**src/rtl/seg7_pkg.sv**
```systemverilog
// seg7_pkg: shared types and constants for the seven-segment scroller.
//   - SEG_* : active-low segment codes, bit order g..a (bit 6 = g, bit 0 = a)
//   - state_t : controller states
//   - bcd_t : one BCD digit
package seg7_pkg;

  localparam logic [6:0] SEG_0     = 7'h40;
  localparam logic [6:0] SEG_1     = 7'h79;
  localparam logic [6:0] SEG_2     = 7'h24;
  localparam logic [6:0] SEG_3     = 7'h30;
  localparam logic [6:0] SEG_4     = 7'h19;
  localparam logic [6:0] SEG_5     = 7'h12;
  localparam logic [6:0] SEG_6     = 7'h02;
  localparam logic [6:0] SEG_7     = 7'h78;
  localparam logic [6:0] SEG_8     = 7'h00;
  localparam logic [6:0] SEG_9     = 7'h10;
  localparam logic [6:0] SEG_BLANK = 7'h7F;
  localparam logic [6:0] SEG_DASH  = 7'h3F;

  typedef enum logic [1:0] {
    IDLE   = 2'd0,
    STATIC = 2'd1,
    SCROLL = 2'd2
  } state_t;

  typedef logic [3:0] bcd_t;

endpackage

```
**src/rtl/seg7_decode.sv**
```systemverilog
// seg7_decode: combinational BCD digit to active-low seven-segment code.
//   digit_i : BCD digit; values above 9 render as a dash
//   blank_i : forces all segments off
//   seg_o   : segments g..a, active-low
module seg7_decode
  import seg7_pkg::*;
(
  input  bcd_t       digit_i,
  input  logic       blank_i,
  output logic [6:0] seg_o
);

  always_comb begin
    seg_o = SEG_BLANK;
    if (!blank_i) begin
      case (digit_i)
        4'd0:    seg_o = SEG_0;
        4'd1:    seg_o = SEG_1;
        4'd2:    seg_o = SEG_2;
        4'd3:    seg_o = SEG_3;
        4'd4:    seg_o = SEG_4;
        4'd5:    seg_o = SEG_5;
        4'd6:    seg_o = SEG_6;
        4'd7:    seg_o = SEG_7;
        4'd8:    seg_o = SEG_8;
        4'd9:    seg_o = SEG_9;
        default: seg_o = SEG_DASH;
      endcase
    end
  end

endmodule

```
**src/rtl/bcd_hex_scroller.sv**
```systemverilog
// bcd_hex_scroller: shows a latched BCD number on the eight DE2 displays,
// right-aligned; numbers wider than the display scroll through an
// eight-digit window, one step every SCROLL_DIV clocks.
//   clk, rst     : clock, synchronous active-high reset
//   in_valid     : digits_flat / num_digits valid
//   in_ready     : a new number can be accepted
//   digits_flat  : N_DIG BCD digits, digit 0 least significant
//   num_digits   : significant digit count (0 treated as 1)
//   hex_flat     : HEXk at [7k+:7], g..a, active-low, registered
//   scrolling    : high in SCROLL
// Build option: define LEADING_ZERO_EN to show '0' instead of blank on the
// unused positions of a short (non-scrolling) number.
//
// state  | meaning
// IDLE   | nothing latched, all blank
// STATIC | number fits, shown right-aligned
// SCROLL | window sweeps from the top digits down to digit 0, then repeats
module bcd_hex_scroller
  import seg7_pkg::*;
#(
  parameter int N_DIG      = 10,
  parameter int N_DISP     = 8,
  parameter int SCROLL_DIV = 25_000_000
) (
  input  logic                  clk,
  input  logic                  rst,
  input  logic                  in_valid,
  output logic                  in_ready,
  input  logic [4*N_DIG-1:0]    digits_flat,
  input  logic [3:0]            num_digits,
  output logic [7*N_DISP-1:0]   hex_flat,
  output logic                  scrolling
);

  localparam int CW = $clog2(SCROLL_DIV);
  localparam int OW = (N_DIG - N_DISP + 1 > 2) ? $clog2(N_DIG - N_DISP + 1) : 1;
  localparam int IW = 4;
  localparam logic [CW-1:0] CNT_TC = CW'(SCROLL_DIV - 1);

  state_t              state_q, state_d;
  logic [4*N_DIG-1:0]  digits_q, digits_d;
  logic [3:0]          n_q, n_d;
  logic [OW-1:0]       off_q, off_d;
  logic [CW-1:0]       cnt_q, cnt_d;
  logic                swept_q, swept_d;
  logic [7*N_DISP-1:0] hex_q, hex_d;

  logic                accept;
  logic [3:0]          n_in;
  bcd_t                dig_d [N_DIG];

  assign in_ready  = (state_q != SCROLL) || swept_q;
  assign scrolling = (state_q == SCROLL);
  assign hex_flat  = hex_q;

  always_comb begin
    accept   = in_valid && in_ready;
    n_in     = (num_digits == 4'd0)        ? 4'd1 :
               (num_digits > 4'(N_DIG))    ? 4'(N_DIG) : num_digits;
    state_d  = state_q;
    digits_d = digits_q;
    n_d      = n_q;
    off_d    = off_q;
    cnt_d    = cnt_q;
    swept_d  = swept_q;

    if (accept) begin
      digits_d = digits_flat;
      n_d      = n_in;
      cnt_d    = '0;
      swept_d  = 1'b0;
      if (n_in > 4'(N_DISP)) begin
        state_d = SCROLL;
        off_d   = OW'(n_in - 4'(N_DISP));
      end else begin
        state_d = STATIC;
        off_d   = '0;
      end
    end else if (state_q == SCROLL) begin
      if (cnt_q == CNT_TC) begin
        cnt_d = '0;
        // Offset 0 has been on screen for a full tick: the sweep is done,
        // return to the most significant window.
        if (off_q == '0) begin
          off_d   = OW'(n_q - 4'(N_DISP));
          swept_d = 1'b1;
        end else begin
          off_d = off_q - 1'b1;
        end
      end else begin
        cnt_d = cnt_q + 1'b1;
      end
    end
  end

  // Display contents are decoded from next-state values so hex_flat
  // changes on the same edge as the accept or the scroll step.
  for (genvar i = 0; i < N_DIG; i++) begin : g_dig
    assign dig_d[i] = digits_d[4*i +: 4];
  end

  for (genvar k = 0; k < N_DISP; k++) begin : g_disp
    bcd_t          dig;
    logic          blank;
    logic [IW-1:0] idx;

    always_comb begin
      idx   = IW'(off_d) + IW'(k);
      dig   = '0;
      blank = 1'b1;
      case (state_d)
        STATIC: begin
          if (4'(k) < n_d) begin
            dig   = dig_d[k];
            blank = 1'b0;
          end else begin
`ifdef LEADING_ZERO_EN
            dig   = '0;
            blank = 1'b0;
`else
            blank = 1'b1;
`endif
          end
        end
        SCROLL: begin
          dig   = dig_d[idx];
          blank = 1'b0;
        end
        default: ;
      endcase
    end

    seg7_decode u_dec (
      .digit_i (dig),
      .blank_i (blank),
      .seg_o   (hex_d[7*k +: 7])
    );
  end

  always_ff @(posedge clk) begin
    if (rst) begin
      state_q  <= IDLE;
      digits_q <= '0;
      n_q      <= '0;
      off_q    <= '0;
      cnt_q    <= '0;
      swept_q  <= 1'b0;
      hex_q    <= '1;
    end else begin
      state_q  <= state_d;
      digits_q <= digits_d;
      n_q      <= n_d;
      off_q    <= off_d;
      cnt_q    <= cnt_d;
      swept_q  <= swept_d;
      hex_q    <= hex_d;
    end
  end

endmodule
```
**config.mk**
```make
export PLATFORM = ihp-sg13g2
export DESIGN_NAME = bcd_hex_scroller
export DESIGN_NICKNAME = d
export VERILOG_FILES = /design/src/rtl/seg7_pkg.sv /design/src/rtl/seg7_decode.sv /design/src/rtl/bcd_hex_scroller.sv
export SDC_FILE = /design/constraint.sdc
export NUM_CORES = 1
export LEC_CHECK = 0
export BUFFER_PORTS_ARGS = -buffer_cell sg13g2_buf_2
export CAP_MARGIN = 10
export CORE_UTILIZATION = 48
export CTS_BUF_LIST = sg13g2_buf_2
export CTS_CLUSTER_SIZE = 7
export DETAILED_ROUTE_END_ITERATION = 10
export HOLD_SLACK_MARGIN = 0.06
export MAX_ROUTING_LAYER = Metal4
export PLACE_DENSITY_LB_ADDON = 0.12
export SLEW_MARGIN = 20
export SYNTH_ARGS = -nofsm -noshare
export SYNTH_HDL_FRONTEND = slang
export SYNTH_HIERARCHICAL = 1
export SYNTH_SLANG_ARGS = --single-unit
```
**constraint.sdc**
```tcl
create_clock -name clk -period 5.35 [get_ports clk]
set_clock_uncertainty 0.2 [all_clocks]
set_input_delay 0.535 -clock clk [delete_from_list [all_inputs] [get_ports clk]]
set_output_delay 0.535 -clock clk [all_outputs]
set_load 0.1 [all_outputs]
```
==> Word-level counts from Yosys, hierarchy flattened <==
Memory sizes are Yosys's and may differ from the RTL's. A register that Yosys moved wholly into a read port is not among the register bits.
Index checks and enable logic that the tools add are counted.
{ "classes": {"n_addsub": 11, "multipliers": 0, "div": 0, "order_cmp": 18, "eq_ne": 5, "shift": 0, "mux": 68, "n_bitwise": 8, "n_reduce_logical": 14} }
{ "op_table": {"columns": ["cell", "count"], "rows": [
  ["binary-select mux 4 bit (select 4 bit)", 8],
  ["2-to-1 mux 4 bit", 27],
  ["one-hot mux 4 bit (2 select lines)", 8],
  ["greater-or-equal comparator 5 bit, second input constant", 8],
  ["2-to-1 mux 40 bit", 1],
  ["adder 25 x 1 -> 25 bit, second input constant", 1],
  ["== test 25 bit, second input constant", 1],
  ["2-to-1 mux 25 bit", 1],
  ["NOT 4 -> 5 bit", 4],
  ["OR reduction 2 bit", 9],
  ["adder 2 x 3 -> 4 bit, second input constant", 4],
  ["less-than comparator 3 x 4 -> 1 bit, first input constant", 4],
  ["one-hot mux 1 bit (2 select lines)", 8],
  ["NOT 3 -> 5 bit", 3],
  ["2-to-1 mux 2 bit", 7],
  ["greater-than comparator 4 bit, second input constant", 2],
  ["less-than comparator 1 x 4 -> 1 bit, first input constant", 2],
  ["less-than comparator 2 x 4 -> 1 bit, first input constant", 2],
  ["2-to-1 mux 1 bit", 8],
  ["adder 2 x 2 -> 3 bit, second input constant", 2],
  ["subtractor 2 x 1 -> 2 bit, second input constant", 3],
  ["NOT 2 -> 5 bit", 1],
  ["== test 2 bit, second input constant", 2],
  ["zero test 4 bit", 1],
  ["other kinds (7)", 7]
]} }
{ "word_totals": {"register_bits": 74, "latch_bits": 0, "ramBits": 0, "rom_bits": 896, "input_bits": 47, "output_inout_bits": 58, "wordCells": 138, "mem_count": 8} }
{ "mem_list": {"columns": ["memory", "words", "width", "read_ports", "rd_ports_with_merged_regs", "wr", "line", "source"], "rows": [
  ["(name not given)", 16, 7, 1, 1, 0, "seg7_decode.sv:16", "case (digit_i)"],
  ["(name not given)", 16, 7, 1, 1, 0, "seg7_decode.sv:16", null],
  ["(name not given)", 16, 7, 1, 1, 0, "seg7_decode.sv:16", null],
  ["(name not given)", 16, 7, 1, 1, 0, "seg7_decode.sv:16", null],
  ["(name not given)", 16, 7, 1, 1, 0, "seg7_decode.sv:16", null],
  ["(name not given)", 16, 7, 1, 1, 0, "seg7_decode.sv:16", null],
  ["+2 memories", null, null, null, null, null, null, null]
]} }

==> Longest topological paths before layout <==
Gate-level depths: netlist of the first run.
{ "logic_depth": {"depth_word": 12, "mapped_depth": 16, "mapped_depth_nobuf": 12} }

==> Hierarchy <==
Netlist of the first run, hierarchy kept.
{ "by_module_without_submodules": {"columns": ["module", "n_inst", "cells_each", "area_per_inst_um2"], "rows": [
  ["bcd_hex_scroller", 1, 791, 12915.5],
  ["seg7_decode", 8, 27, 250.4]
]} }

==> Worst setup path after synthesis of the first run <==
No wires, ideal clock.
{ "synth_path": {"kind": "reg-to-reg", "from": "register state_q[0]", "to": "register hex_q[45], in the netlist hex_flat[45]", "arrival_ps": 2318, "t_required_ps": 5031, "path_slack_ps": 2712, "stages_incl_launch_ff": 16, "synth_period_minus_slack_ps": 2638, "cell_sequence": "dfrbpq_1 nand2b_1 buf_4 inv_1 a21oi_2 buf_2 nand2_1 nand2_2 a22oi_1 buf_1 o21ai_1 nand4_1 or2_1 mux2_1 or2_1 or2_1"} }
{ "synth_between": {"word_cells_on_any_way": 22, "cone_classes": "1 x add/sub; 1 x order compare; 4 x eq/ne; 12 x mux; 1 x bitwise; 3 x reduce/logical"} }
{ "synth_lines": {"columns": ["item", "line", "source"], "rows": [
  ["from (decl)", "bcd_hex_scroller.sv:40", "state_t state_q, state_d;"],
  ["from (signal assigned)", "bcd_hex_scroller.sv:150", "state_q <= state_d;"],
  ["== test 2 bit", null, null],
  ["named net scrolling", "bcd_hex_scroller.sv:32", "output logic scrolling"],
  ["2-to-1 mux 2 bit", "bcd_hex_scroller.sv:79", "end else if (state_q == SCROLL) begin"],
  ["2-to-1 mux 2 bit", "bcd_hex_scroller.sv:67", "if (accept) begin"],
  ["adder 2 x 3 -> 4 bit", "bcd_hex_scroller.sv:108", "idx = IW'(off_d) + IW'(k);"],
  ["NOT 4 -> 5 bit (implied by the code)", "bcd_hex_scroller.sv:126", "dig = dig_d[idx];"],
  ["binary-select mux 4 bit (select 4 bit)", "bcd_hex_scroller.sv:126", null],
  ["2-to-1 mux 4 bit (implied by the code) (2 in series)", "bcd_hex_scroller.sv:126", null],
  ["one-hot mux 4 bit (2 select lines)", "bcd_hex_scroller.sv:111", "case (state_d)"],
  ["named net g_disp[6].dig[1]", "bcd_hex_scroller.sv:103", "bcd_t dig;"],
  ["to (decl)", "bcd_hex_scroller.sv:46", "logic [7*N_DISP-1:0] hex_q, hex_d;"]
]} }
The timed path passes the listed nets, and every way through them passes these cells. The select of a mux whose other input is x is not followed.
A chain may end at the register's enable or synchronous reset.

==> Worst setup path in the final report of the first run <==
{ "layout_path": {"from": "register state_q[1]", "to": "register hex_q[38], in the netlist hex_flat[38]"} }
{ "layout_between": {"elab_chain_len": 10, "word_cells_on_any_way": 22, "cone_classes": "1 x add/sub; 1 x order compare; 4 x eq/ne; 12 x mux; 1 x bitwise; 3 x reduce/logical"} }
{ "layout_rtl": {"columns": ["item", "line", "source"], "rows": [
  ["inequality test 2 bit", "bcd_hex_scroller.sv:52", "assign in_ready = (state_q != SCROLL) || swept_q;"],
  ["logical OR 1 bit", "bcd_hex_scroller.sv:52", null],
  ["logical AND 1 bit", "bcd_hex_scroller.sv:57", "accept = in_valid && in_ready;"],
  ["2-to-1 mux 2 bit", "bcd_hex_scroller.sv:67", null],
  ["adder 2 x 3 -> 4 bit", "bcd_hex_scroller.sv:108", null],
  ["NOT 4 -> 5 bit (implied by the code)", "bcd_hex_scroller.sv:126", null],
  ["binary-select mux 4 bit (select 4 bit)", "bcd_hex_scroller.sv:126", null],
  ["2-to-1 mux 4 bit (implied by the code) (2 in series)", "bcd_hex_scroller.sv:126", null],
  ["one-hot mux 4 bit (2 select lines) *", "bcd_hex_scroller.sv:111", null],
  ["named net g_disp[5].dig[3]", "bcd_hex_scroller.sv:103", null]
]} }
The timed path passes the listed nets; every way through them passes the cells marked *. The select of a mux whose other input is x is not followed.

==> results of run 1 <==
-- worst reg2reg max path: cells and delay by family, from the launching register on --
| family | cells | stage delay, ps |
|---|---|---|
| buf+inv | 6 | 1070 |
| simple gates | 7 | 1010 |
| flops | 1 | 220 |
| compound gates | 3 | 590 |
| mux | 1 | 140 |
-- per-layer routing --
| layer | routed length, µm | GRT usage, % |
|---|---|---|
| Metal4 | 1330 | 0.109 |
| Metal2 | 15300 | 22.4 |
| Metal3 | 14700 | 15.8 |
| Metal5 | 0 | - |
-- state kept, by name, summed over array words and instances (netlist names) --
name,flops
state_q,2
off_q,2
n_q,4
digits_q,40
cnt_q,25
swept_q,1
hex_flat,56
-- layout make-up --
type | instances | area, µm²
clock buffers | 49 | 445
fillers | 1787 | 13500
flip-flops and latches | 130 | 6370
repair buffers | 161 | 1360
multi-input cells | 775 | 7710
tie cells | 130 | 943
clock inverters | 2 | 10.9
inverters | 39 | 212
-- cells in the mapped netlist, types with 8 or more instances --
master,n,area share [%]
dfrbpq_1,130,43
nor2_1,123,6.0
o21ai_1,90,5.5
or2_1,86,5.2
nand2_1,70,3.4
a21oi_1,55,3.3
mux2_1,44,5.4
nand3_1,44,2.7
buf_1,39,1.9
inv_1,39,1.4
and2_1,38,2.3
a22oi_1,32,2.3
nor3_1,29,1.8
a221oi_1,28,2.7
nor2b_1,26,1.6
xor2_1,19,1.8
nand4_1,17,1.2
xnor2_1,13,1.3
nand2b_1,12,0.73
a21o_1,11,0.94
buf_4,10,0.97
buf_2,8,0.49
nor2b_2,8,0.68
-- metrics by stage --
step	hold slack (ps)	worst slack (ps)	instance area (µm²)	std cells
final	121	2010	17000	1286
after CTS	119	2100	17000	1286
after global routing	98.0	1770	17000	1286
after global placement	96.7	2100	16600	1235
after floorplan	77.8	2710	15900	1136
after detailed placement	108	2020	16600	1235
-- power by group through the flow --
stage / Sequential (mW) / Clock [mW] / Combinational, mW
3_3_place_gp: 1.39 / 0 / 0.650
5_1_grt: 1.37 / 0.482 / 0.711
6_report: 1.37 / 0.422 / 0.654
3_5_place_dp: 1.39 / 0 / 0.651
2_1_floorplan: 1.55 / 0 / 0.351
4_1_cts: 1.37 / 0.435 / 0.653
-- logic make-up (layout without fill, tap and decap cells) --
kind of cell,Yosys count,in the layout,synth area share [%]
AND/OR/NAND/NOR,479,479,27.9
XOR/XNOR,32,32,3.11
buffers and inverters,101,251,5.57
multiplexers,47,47,5.75
AO/OA/AOI/OAI,217,217,14.9
other,1,130,0.0486
flip-flops,130,130,42.7
-- how the worst max path moves through the flow --
stage,to,slack [ps],start,cells after the start
4_1_cts,hex_flat[38],2100,state_q[0],17
2_1_floorplan,hex_flat[45],2710,state_q[0],15
6_report,hex_flat[38],2010,state_q[1],17
5_1_grt,hex_flat[38],1770,state_q[1],17
3_5_place_dp,hex_flat[3],2020,in_valid,16
3_3_place_gp,hex_flat[3],2100,in_valid,16
==> results.py, run 1 <==
metrics = {
    "global_route": {
        "grt_remaining_overflow": 0,
        "grt_max_degree": 17,
        "grt_pass1_wl_um": 49300,
        "first_global_vias": 7692,
        "grt_antenna_before_repair": 0,
        "grt_usage_pct": 13.0,
    },
    "flow_run": {
        "max-cap-violations": 0,
    },
    "finish": {
        "final_cell_mix": "buf_2, dfrbpq_1, tiehi, nor2_1, o21ai_1",
        "syn2layout_area_growth_pct": 14.3,
        "drive_gt1_share_pct": 13.5,
        "mostFrequentLayoutCell": "buf_2",
        "final_core_util_pct": 55.8,
        "num_antenna_cells": 0,
        "fin_nets": 1333,
    },
    "routing": {
        "wl_per_cell_um": 24.3,
        "first_pass_iters": 5,
        "drt_iter0_markers": 436,
        "vias_per_cell": 5.92,
        "via_count": 7612,
        "wl_um": 31300,
        "final_antenna_net_count": 0,
        "drc": 0,
    },
    "clocking": {
        "clkSinkCount": 130,
        "cts_buffers": 49,
        "clk_latency_ps": 450,
        "cts_htree_levels": 5,
        "tritoncts": "done",
        "clk_pin_slew_ps": 50,
        "cts_root_buffer": "buf_2",
        "clockBufferDepth": 3,
        "ctsResizeCount": 0,
        "cts_hold_buf": 0,
        "postCtsSetupRepairBufs": 0,
    },
    "critical_path": {
        "critPathBufInv": 6,
        "path_class": "reg2reg",
        "cpPeakStageDelay_ps": 390,
        "worst-endpoint-required_ps": 5480,
        "slowest_stage": "o21ai_1",
        "r2r_end": "hex_flat[38]",
        "rrSetupSlack_ps": 2010,
        "cp_cell_sequence": "nand2b_1 -> inv_1 -> a21oi_2 -> buf_1 -> buf_1 -> buf_1 -> buf_1 -> nand2_1 -> nand2_1 -> nor2_2 -> buf_1 -> o21ai_1 -> o21ai_1 -> nor2b_2 -> mux2_1 -> or2_1 -> or2_1",
        "start_kind": "flip-flop",
        "arrival_ps": 3470,
        "cp_max_fo": 8,
        "critical_path.top_delay_family": "buffers and inverters",
        "worst_path_most_repeated_cell": "buf_1",
        "r2r_cells": 17,
        "r2r_start": "state_q[1]",
        "cp-end-kind": "flip-flop",
    },
    "pwr": {
        "combinationalPowerShare_pct": 26.8,
        "p_switching_uw": 711,
        "p_leak_nw": 898,
        "p_clk_share_pct": 17.3,
        "powerDensity_nw_per_um2": 143,
        "pwr-share-seq_pct": 56.0,
        "ir_drop_uv": 1590,
        "total_power_mw": 2.44,
        "p_int_mw": 1.73,
        "swShare_pct": 29.1,
    },
    "run_status": {
        "status": "complete, but fails checks",
        "violations": "fanout limit",
    },
    "synth": {
        "synth_warnings": 11,
        "syn_area_per_cell_um2": 14.8,
        "ys_seq_area_share_pct": 42.7,
        "synthFlopType": "dfrbpq_1",
        "synthDistinctLibCells": 36,
        "syn_inst": 1007,
        "synth_area_um2": 14900,
        "ys_ff_latch": 130,
    },
    "sta": {
        "drv_fanout": 1,
        "slew_headroom_pct": 78.4,
        "worst_pin_slew_ps": 542,
        "fin_tns_setup_ps": 0,
        "period_needed_ps": 3340,
        "final-setup-viol-count": 0,
        "grt_setup_unrepaired": "no",
        "max_clock_freq_mhz": 299,
        "post-route-period-util_pct": 62.5,
        "finalHoldViolCount": 0,
        "slew_violations": 0,
    },
    "floorplan": {
        "start_util_pct": 48.8,
        "dieArea_um2": 44600,
        "die_h_um": 211,
        "taps": 0,
        "fp.dieW_um": 211,
        "core-area_um2": 30500,
        "ios": 105,
        "rows": 46,
    },
    "worst_hold_path": {
        "holdPathStages": 2,
        "hold_class": "reg2reg",
        "hp-start": "n_q[2]",
        "min_to": "n_q[2]",
    },
    "place": {
        "dp.final_hpwl_um": 24800,
        "gp_congestion": 0.619,
        "io_buffers": 104,
    },
}
(Power assumes the default switching activity.)
==> run 2: changes to the inputs <==
==> constraint.sdc (replaced) <==
create_clock -name clk -period 3.4 [get_ports clk]
set_clock_uncertainty 0.2 [all_clocks]
set_input_delay 0.34 -clock clk [delete_from_list [all_inputs] [get_ports clk]]
set_output_delay 0.34 -clock clk [all_outputs]
set_load 0.1 [all_outputs]
==> run 2 against run 1 <==
Against the previous run: the run still ends with fanout limit unresolved; global-route usage rose by 0.16 points; sequential power up 57%; sequential share of layout area decreased by 1.7 points; combinational power grew 64%; setup slack worse by 1700 ps; wire length grew 1.5%.
==> results.py, run 2 (synthesis gave the netlist of run 1 again) <==
metrics = {
    "floorplan": {
        "dieArea_um2": 44600,
        "start_util_pct": 48.8,
        "fp.dieW_um": 211,
        "ios": 105,
        "core-area_um2": 30500,
        "die_h_um": 211,
        "taps": 0,
        "rows": 46,
    },
    "critical_path": {
        "arrival_ps": 3150,
        "cp-end-kind": "flip-flop",
        "r2r_cells": 13,
        "path_class": "reg2reg",
        "cp_max_fo": 8,
        "worst-endpoint-required_ps": 3510,
        "start_kind": "flip-flop",
    },
    "routing": {
        "drt_iter0_markers": 454,
        "drc": 0,
        "wl_per_cell_um": 23.7,
        "wl_um": 31800,
        "final_antenna_net_count": 0,
        "metal3WireLength_um": 14700,
        "first_pass_iters": 5,
        "vias_per_cell": 5.80,
        "wl_metal4_um": 1110,
        "via_count": 7767,
        "wl_metal2_um": 16000,
    },
    "pwr": {
        "ir_drop_uv": 2550,
        "powerDensity_nw_per_um2": 217,
        "p_leak_nw": 871,
    },
    "place": {
        "dp.final_hpwl_um": 24800,
        "io_buffers": 104,
        "gp_congestion": 0.618,
    },
    "finish": {
        "fillers": 1710,
        "num_antenna_cells": 0,
        "regArea_um2": 6370,
        "multi_input_area_um2": 7710,
        "drive_gt1_share_pct": 13.1,
        "mostFrequentLayoutCell": "buf_2",
        "syn2layout_area_growth_pct": 19.8,
        "largest_register_ffs": 56,
        "final_cell_mix": "buf_2, dfrbpq_1, tiehi, nor2_1, o21ai_1",
        "fin_nets": 1386,
        "final_core_util_pct": 58.5,
    },
    "global_route": {
        "grt_antenna_before_repair": 0,
        "grt_remaining_overflow": 0,
        "first_global_vias": 7893,
        "grt_pass1_wl_um": 50100,
        "grt_max_degree": 17,
        "grt_usage_pct": 13.2,
    },
    "clocking": {
        "postCtsSetupRepairBufs": 0,
        "cts_buffers": 49,
        "ctsResizeCount": 0,
        "clk_pin_slew_ps": 50,
        "tritoncts": "done",
        "clk_latency_ps": 440,
        "clockBufferDepth": 3,
        "clkSinkCount": 130,
        "cts_htree_levels": 5,
        "cts_root_buffer": "buf_2",
    },
    "sta": {
        "slew_headroom_pct": 77.0,
        "final-setup-viol-count": 0,
        "slew_violations": 0,
        "finalHoldViolCount": 0,
        "fin_tns_setup_ps": 0,
        "worst_pin_slew_ps": 576,
        "drv_fanout": 1,
        "post-route-period-util_pct": 89.6,
        "max_clock_freq_mhz": 328,
        "grt_setup_unrepaired": "no",
        "period_needed_ps": 3050,
    },
    "flow_run": {
        "max-cap-violations": 0,
    },
    "worst_hold_path": {
        "holdPathStages": 2,
        "hold_class": "reg2reg",
    },
    "run_status": {
        "violations": "fanout limit",
        "status": "complete, but fails checks",
    },
}
-- run 2: worst max-delay path: stages, from the launching register on --
cell	delay [ps]
dfrbpq_1	200
nand2b_1	220
nor2_1	150
inv_1	100
a221oi_1	230
nand3_1	330
nand2_1	270
buf_1	210
mux2_1	200
o21ai_1	340
nor2b_2	230
mux2_1	130
or2_1	80
or2_1	60
-- run 2: worst paths after layout --
kind | endpoint | slack (ps) | from
max | hex_flat[45] | 350 | state_q[0]
min | n_q[2] | 120 | n_q[2]
max reg2reg | hex_flat[45] | 350 | state_q[0]
min reg2reg | n_q[2] | 120 | n_q[2]
-- run 2: final cells by class --
| type | count | share of cell area [%] |
|---|---|---|
| clock buffer | 49 | 2.49 |
| tie | 130 | 5.28 |
| sequential | 130 | 35.6 |
| clock inverter | 2 | 0.0609 |
| timing repair buffer | 214 | 12.2 |
| multi-input combinational | 775 | 43.2 |
| inverter | 39 | 1.19 |
-- run 2: per-layer routing --
| metal | track usage (%) | up-vias | share of wire, % |
|---|---|---|---|
| Metal4 | 0.258 | 0 | 3.5 |
| Metal1 | - | 4083 | - |
| Metal3 | 15.7 | 172 | 46 |
| Metal5 | - | - | 0 |
| Metal2 | 22.8 | 3512 | 50 |
-- run 2: timing repair --
item	4_1_cts	5_1_grt
endpoints found under the hold margin	41	14
hold buffers	45	3
setup endpoints to repair	0	0
-- run 2: power breakdown --
group | switching [mW] | total (mW) | internal, mW
clock network | 0.368 | 0.653 | 0.284
logic | 0.728 | 1.07 | 0.343
registers | 0.0201 | 2.15 | 2.13
-- run 2: per-stage QoR --
step | area (µm²) | setup WS, ps | instances | hold slack (ps) | power (mW)
CTS | 17800 | 384 | 1336 | 65.3 | 3.89
global placement | 16600 | 433 | 1240 | 87.6 | 3.20
global route | 17900 | 33.6 | 1339 | 65.7 | 4.07
finish | 17900 | 355 | 1339 | 121 | 3.88
detailed placement | 16600 | 418 | 1240 | 107 | 3.21
floorplan | 15900 | 762 | 1136 | 77.8 | 2.99
==> run 3: changes to the inputs <==
--- a/config.mk
+++ b/config.mk
@@ -17,5 +17,4 @@
 export SLEW_MARGIN = 20
 export SYNTH_ARGS = -nofsm -noshare
 export SYNTH_HDL_FRONTEND = slang
-export SYNTH_HIERARCHICAL = 1
 export SYNTH_SLANG_ARGS = --single-unit
==> run 3 against run 2 <==
Against the previous run: the run still ends with fanout limit unresolved; first-iteration DRC count down 1.3%; cell count shrank 2.9%; global-route usage rose by 0.45 points; critical path depth is the same; setup slack improved by 49 ps; via count down 2.0%; worst hold slack lost 22 ps; fmax is 1.7% higher; clock power increased by 3.7%; sequential share of layout area up 0.58 points; die area decreased by 0.25%; count of clock-buffer cells in the layout is the same; critical path type unchanged; largest cell class unchanged; highest routed layer unchanged.
==> results.py, run 3 <==
metrics = {
    "run_status": {
        "status": "complete, but fails checks",
        "violations": "fanout limit",
    },
    "finish": {
        "final_cell_mix": "buf_2, dfrbpq_1, tiehi, nor2_1, o21ai_1",
        "fin_nets": 1347,
        "num_antenna_cells": 0,
        "drive_gt1_share_pct": 12.9,
        "largest_register_ffs": 56,
        "fillers": 1748,
        "mostFrequentLayoutCell": "buf_2",
        "syn2layout_area_growth_pct": 18.2,
    },
    "floorplan": {
        "start_util_pct": 48.7,
        "taps": 0,
        "fp.dieW_um": 211,
        "ios": 105,
        "core-area_um2": 30500,
        "die_h_um": 211,
        "rows": 46,
        "dieArea_um2": 44500,
    },
    "critical_path": {
        "r2r_end": "hex_flat[48]",
        "cp_max_fo": 8,
        "path_class": "reg2reg",
        "r2r_start": "cnt_q[4]",
        "critical_path.top_delay_family": "simple AND/OR/NAND/NOR gates",
        "arrival_ps": 3100,
        "worst-endpoint-required_ps": 3510,
        "cp-end-kind": "flip-flop",
        "r2r_cells": 13,
        "cp_cell_sequence": "nand4_1 -> nor3_2 -> nand4_1 -> a221oi_1 -> buf_1 -> buf_1 -> nor2_1 -> a221oi_1 -> a221oi_1 -> buf_1 -> nor3_1 -> nor2_1 -> o21ai_1",
        "slowest_stage": "a221oi_1",
        "critPathBufInv": 3,
        "cpPeakStageDelay_ps": 290,
        "start_kind": "flip-flop",
        "rrSetupSlack_ps": 400,
    },
    "clocking": {
        "clockBufferDepth": 3,
        "cts_buffers": 49,
        "clk_pin_slew_ps": 60,
        "cts_htree_levels": 5,
        "postCtsSetupRepairBufs": 0,
        "clk_latency_ps": 450,
        "cts_root_buffer": "buf_2",
        "tritoncts": "done",
        "clkSinkCount": 130,
    },
    "sta": {
        "slew_violations": 0,
        "drv_fanout": 1,
        "slew_headroom_pct": 76.6,
        "post-route-period-util_pct": 88.1,
        "worst_pin_slew_ps": 587,
        "max_clock_freq_mhz": 334,
        "hold_ws_ps": 99.2,
        "fin_tns_setup_ps": 0,
        "period_needed_ps": 3000,
        "grt_setup_unrepaired": "no",
        "finalHoldViolCount": 0,
        "final-setup-viol-count": 0,
    },
    "routing": {
        "first_pass_iters": 5,
        "wl_um": 32700,
        "final_antenna_net_count": 0,
        "via_count": 7609,
        "drt_iter0_markers": 448,
        "wl_per_cell_um": 25.1,
        "drc": 0,
        "vias_per_cell": 5.85,
    },
    "global_route": {
        "grt_pass1_wl_um": 51400,
        "first_global_vias": 7777,
        "grt_antenna_before_repair": 0,
        "grt_usage_pct": 13.7,
        "grt_max_degree": 17,
        "grt_remaining_overflow": 0,
    },
    "worst_hold_path": {
        "holdPathStages": 4,
        "hp-start": "digits_flat[17]",
        "hold_class": "in2reg",
        "min_to": "digits_q[17]",
    },
    "synth": {
        "synthFlopType": "dfrbpq_1",
        "syn_inst": 985,
        "synth_top_area_cell": "dfrbpq_1",
        "ys_ff_latch": 130,
        "synthDistinctLibCells": 36,
        "synth_area_um2": 14900,
        "syn_area_per_cell_um2": 15.1,
        "synth_area_leaders": "dfrbpq_1, mux2_1, o21ai_1",
        "ys_seq_area_share_pct": 42.8,
        "synth_warnings": 1,
        "yosysMostFrequentCell": "dfrbpq_1",
        "netlist.area_leader.share_pct": 42.8,
        "synth_commonest_cells": "dfrbpq_1, nor2_1, o21ai_1",
    },
    "place": {
        "gp_congestion": 0.632,
        "dp.final_hpwl_um": 25600,
        "io_buffers": 104,
    },
    "pwr": {
        "p_leak_nw": 884,
        "powerDensity_nw_per_um2": 222,
        "ir_drop_uv": 2210,
    },
    "flow_run": {
        "max-cap-violations": 0,
    },
}
-- run 3: layout make-up --
| type | count | area (µm²) | share of cell area (%) |
|---|---|---|---|
| clock buffer | 49 | 445 | 2.53 |
| clock inverter | 2 | 10.9 | 0.0619 |
| inverter | 50 | 272 | 1.55 |
| multi-input combinational | 711 | 7310 | 41.6 |
| sequential | 130 | 6370 | 36.2 |
| tie | 130 | 943 | 5.37 |
| timing repair buffer | 228 | 2240 | 12.7 |
-- run 3: worst register-to-register path: stages, from the launching register on --
cell and delay (ps):
dfrbpq_1 210, nand4_1 160, nor3_2 220, nand4_1 230, a221oi_1 170, buf_1 210
buf_1 210, nor2_1 190, a221oi_1 290, a221oi_1 290, buf_1 190, nor3_1 130
nor2_1 60, o21ai_1 90
-- run 3: how the worst max path moves through the flow --
stage	startpoint	end	slack, ps	depth (start not counted)
finish	cnt_q[4]	hex_flat[48]	400	13
global route	cnt_q[4]	hex_flat[49]	80	13
CTS	cnt_q[4]	hex_flat[31]	440	12
detailed placement	in_valid	hex_flat[51]	450	15
global placement	in_valid	hex_flat[51]	510	15
floorplan	state_q[1]	hex_flat[7]	880	14
-- run 3: timing repair --
action	in CTS	in global routing
gates resized for setup	0	0
hold buffers	39	3
endpoints found under the hold margin	39	3
-- run 3: cell families after synthesis --
kind of cell              count (synthesis)  share of synthesized area, %
other                                     1                        0.0488
xor gates and xnor gates                 27                          2.63
buffers and inverters                   143                          8.01
DFF                                     130                          42.8
muxes                                    47                          5.87
and+or+nand+nor                         408                          24.5
AOI/OAI and AO/OA                       229                          16.1
-- run 3: metrics by stage --
stage | util (%) | std cells | cell area [µm²] | power (mW) | setup slack [ps]
floorplan | - | 1114 | 15800 | 3.01 | 884
global placement | 53.8 | 1207 | 16400 | 3.21 | 505
detailed placement | 53.8 | 1207 | 16400 | 3.21 | 448
CTS | 57.4 | 1297 | 17500 | 3.90 | 436
global route | 57.6 | 1300 | 17600 | 4.06 | 76.6
finish | 57.6 | 1300 | 17600 | 3.90 | 404
-- run 3: report_power, final --
group | total, mW | internal (mW) | switching (mW)
Clock | 0.677 | 0.285 | 0.392
Combinational | 1.04 | 0.309 | 0.728
Sequential | 2.18 | 2.16 | 0.0233
Total | 3.90 | 2.75 | 1.14
-- run 3: routing by layer --
metal	vias to the layer above	GRT usage, %	routed length, µm
Metal1	3954	-	-
Metal3	210	16.1	15100
Metal2	3445	23.9	16200
Metal5	-	-	0
Metal4	0	0.238	1390
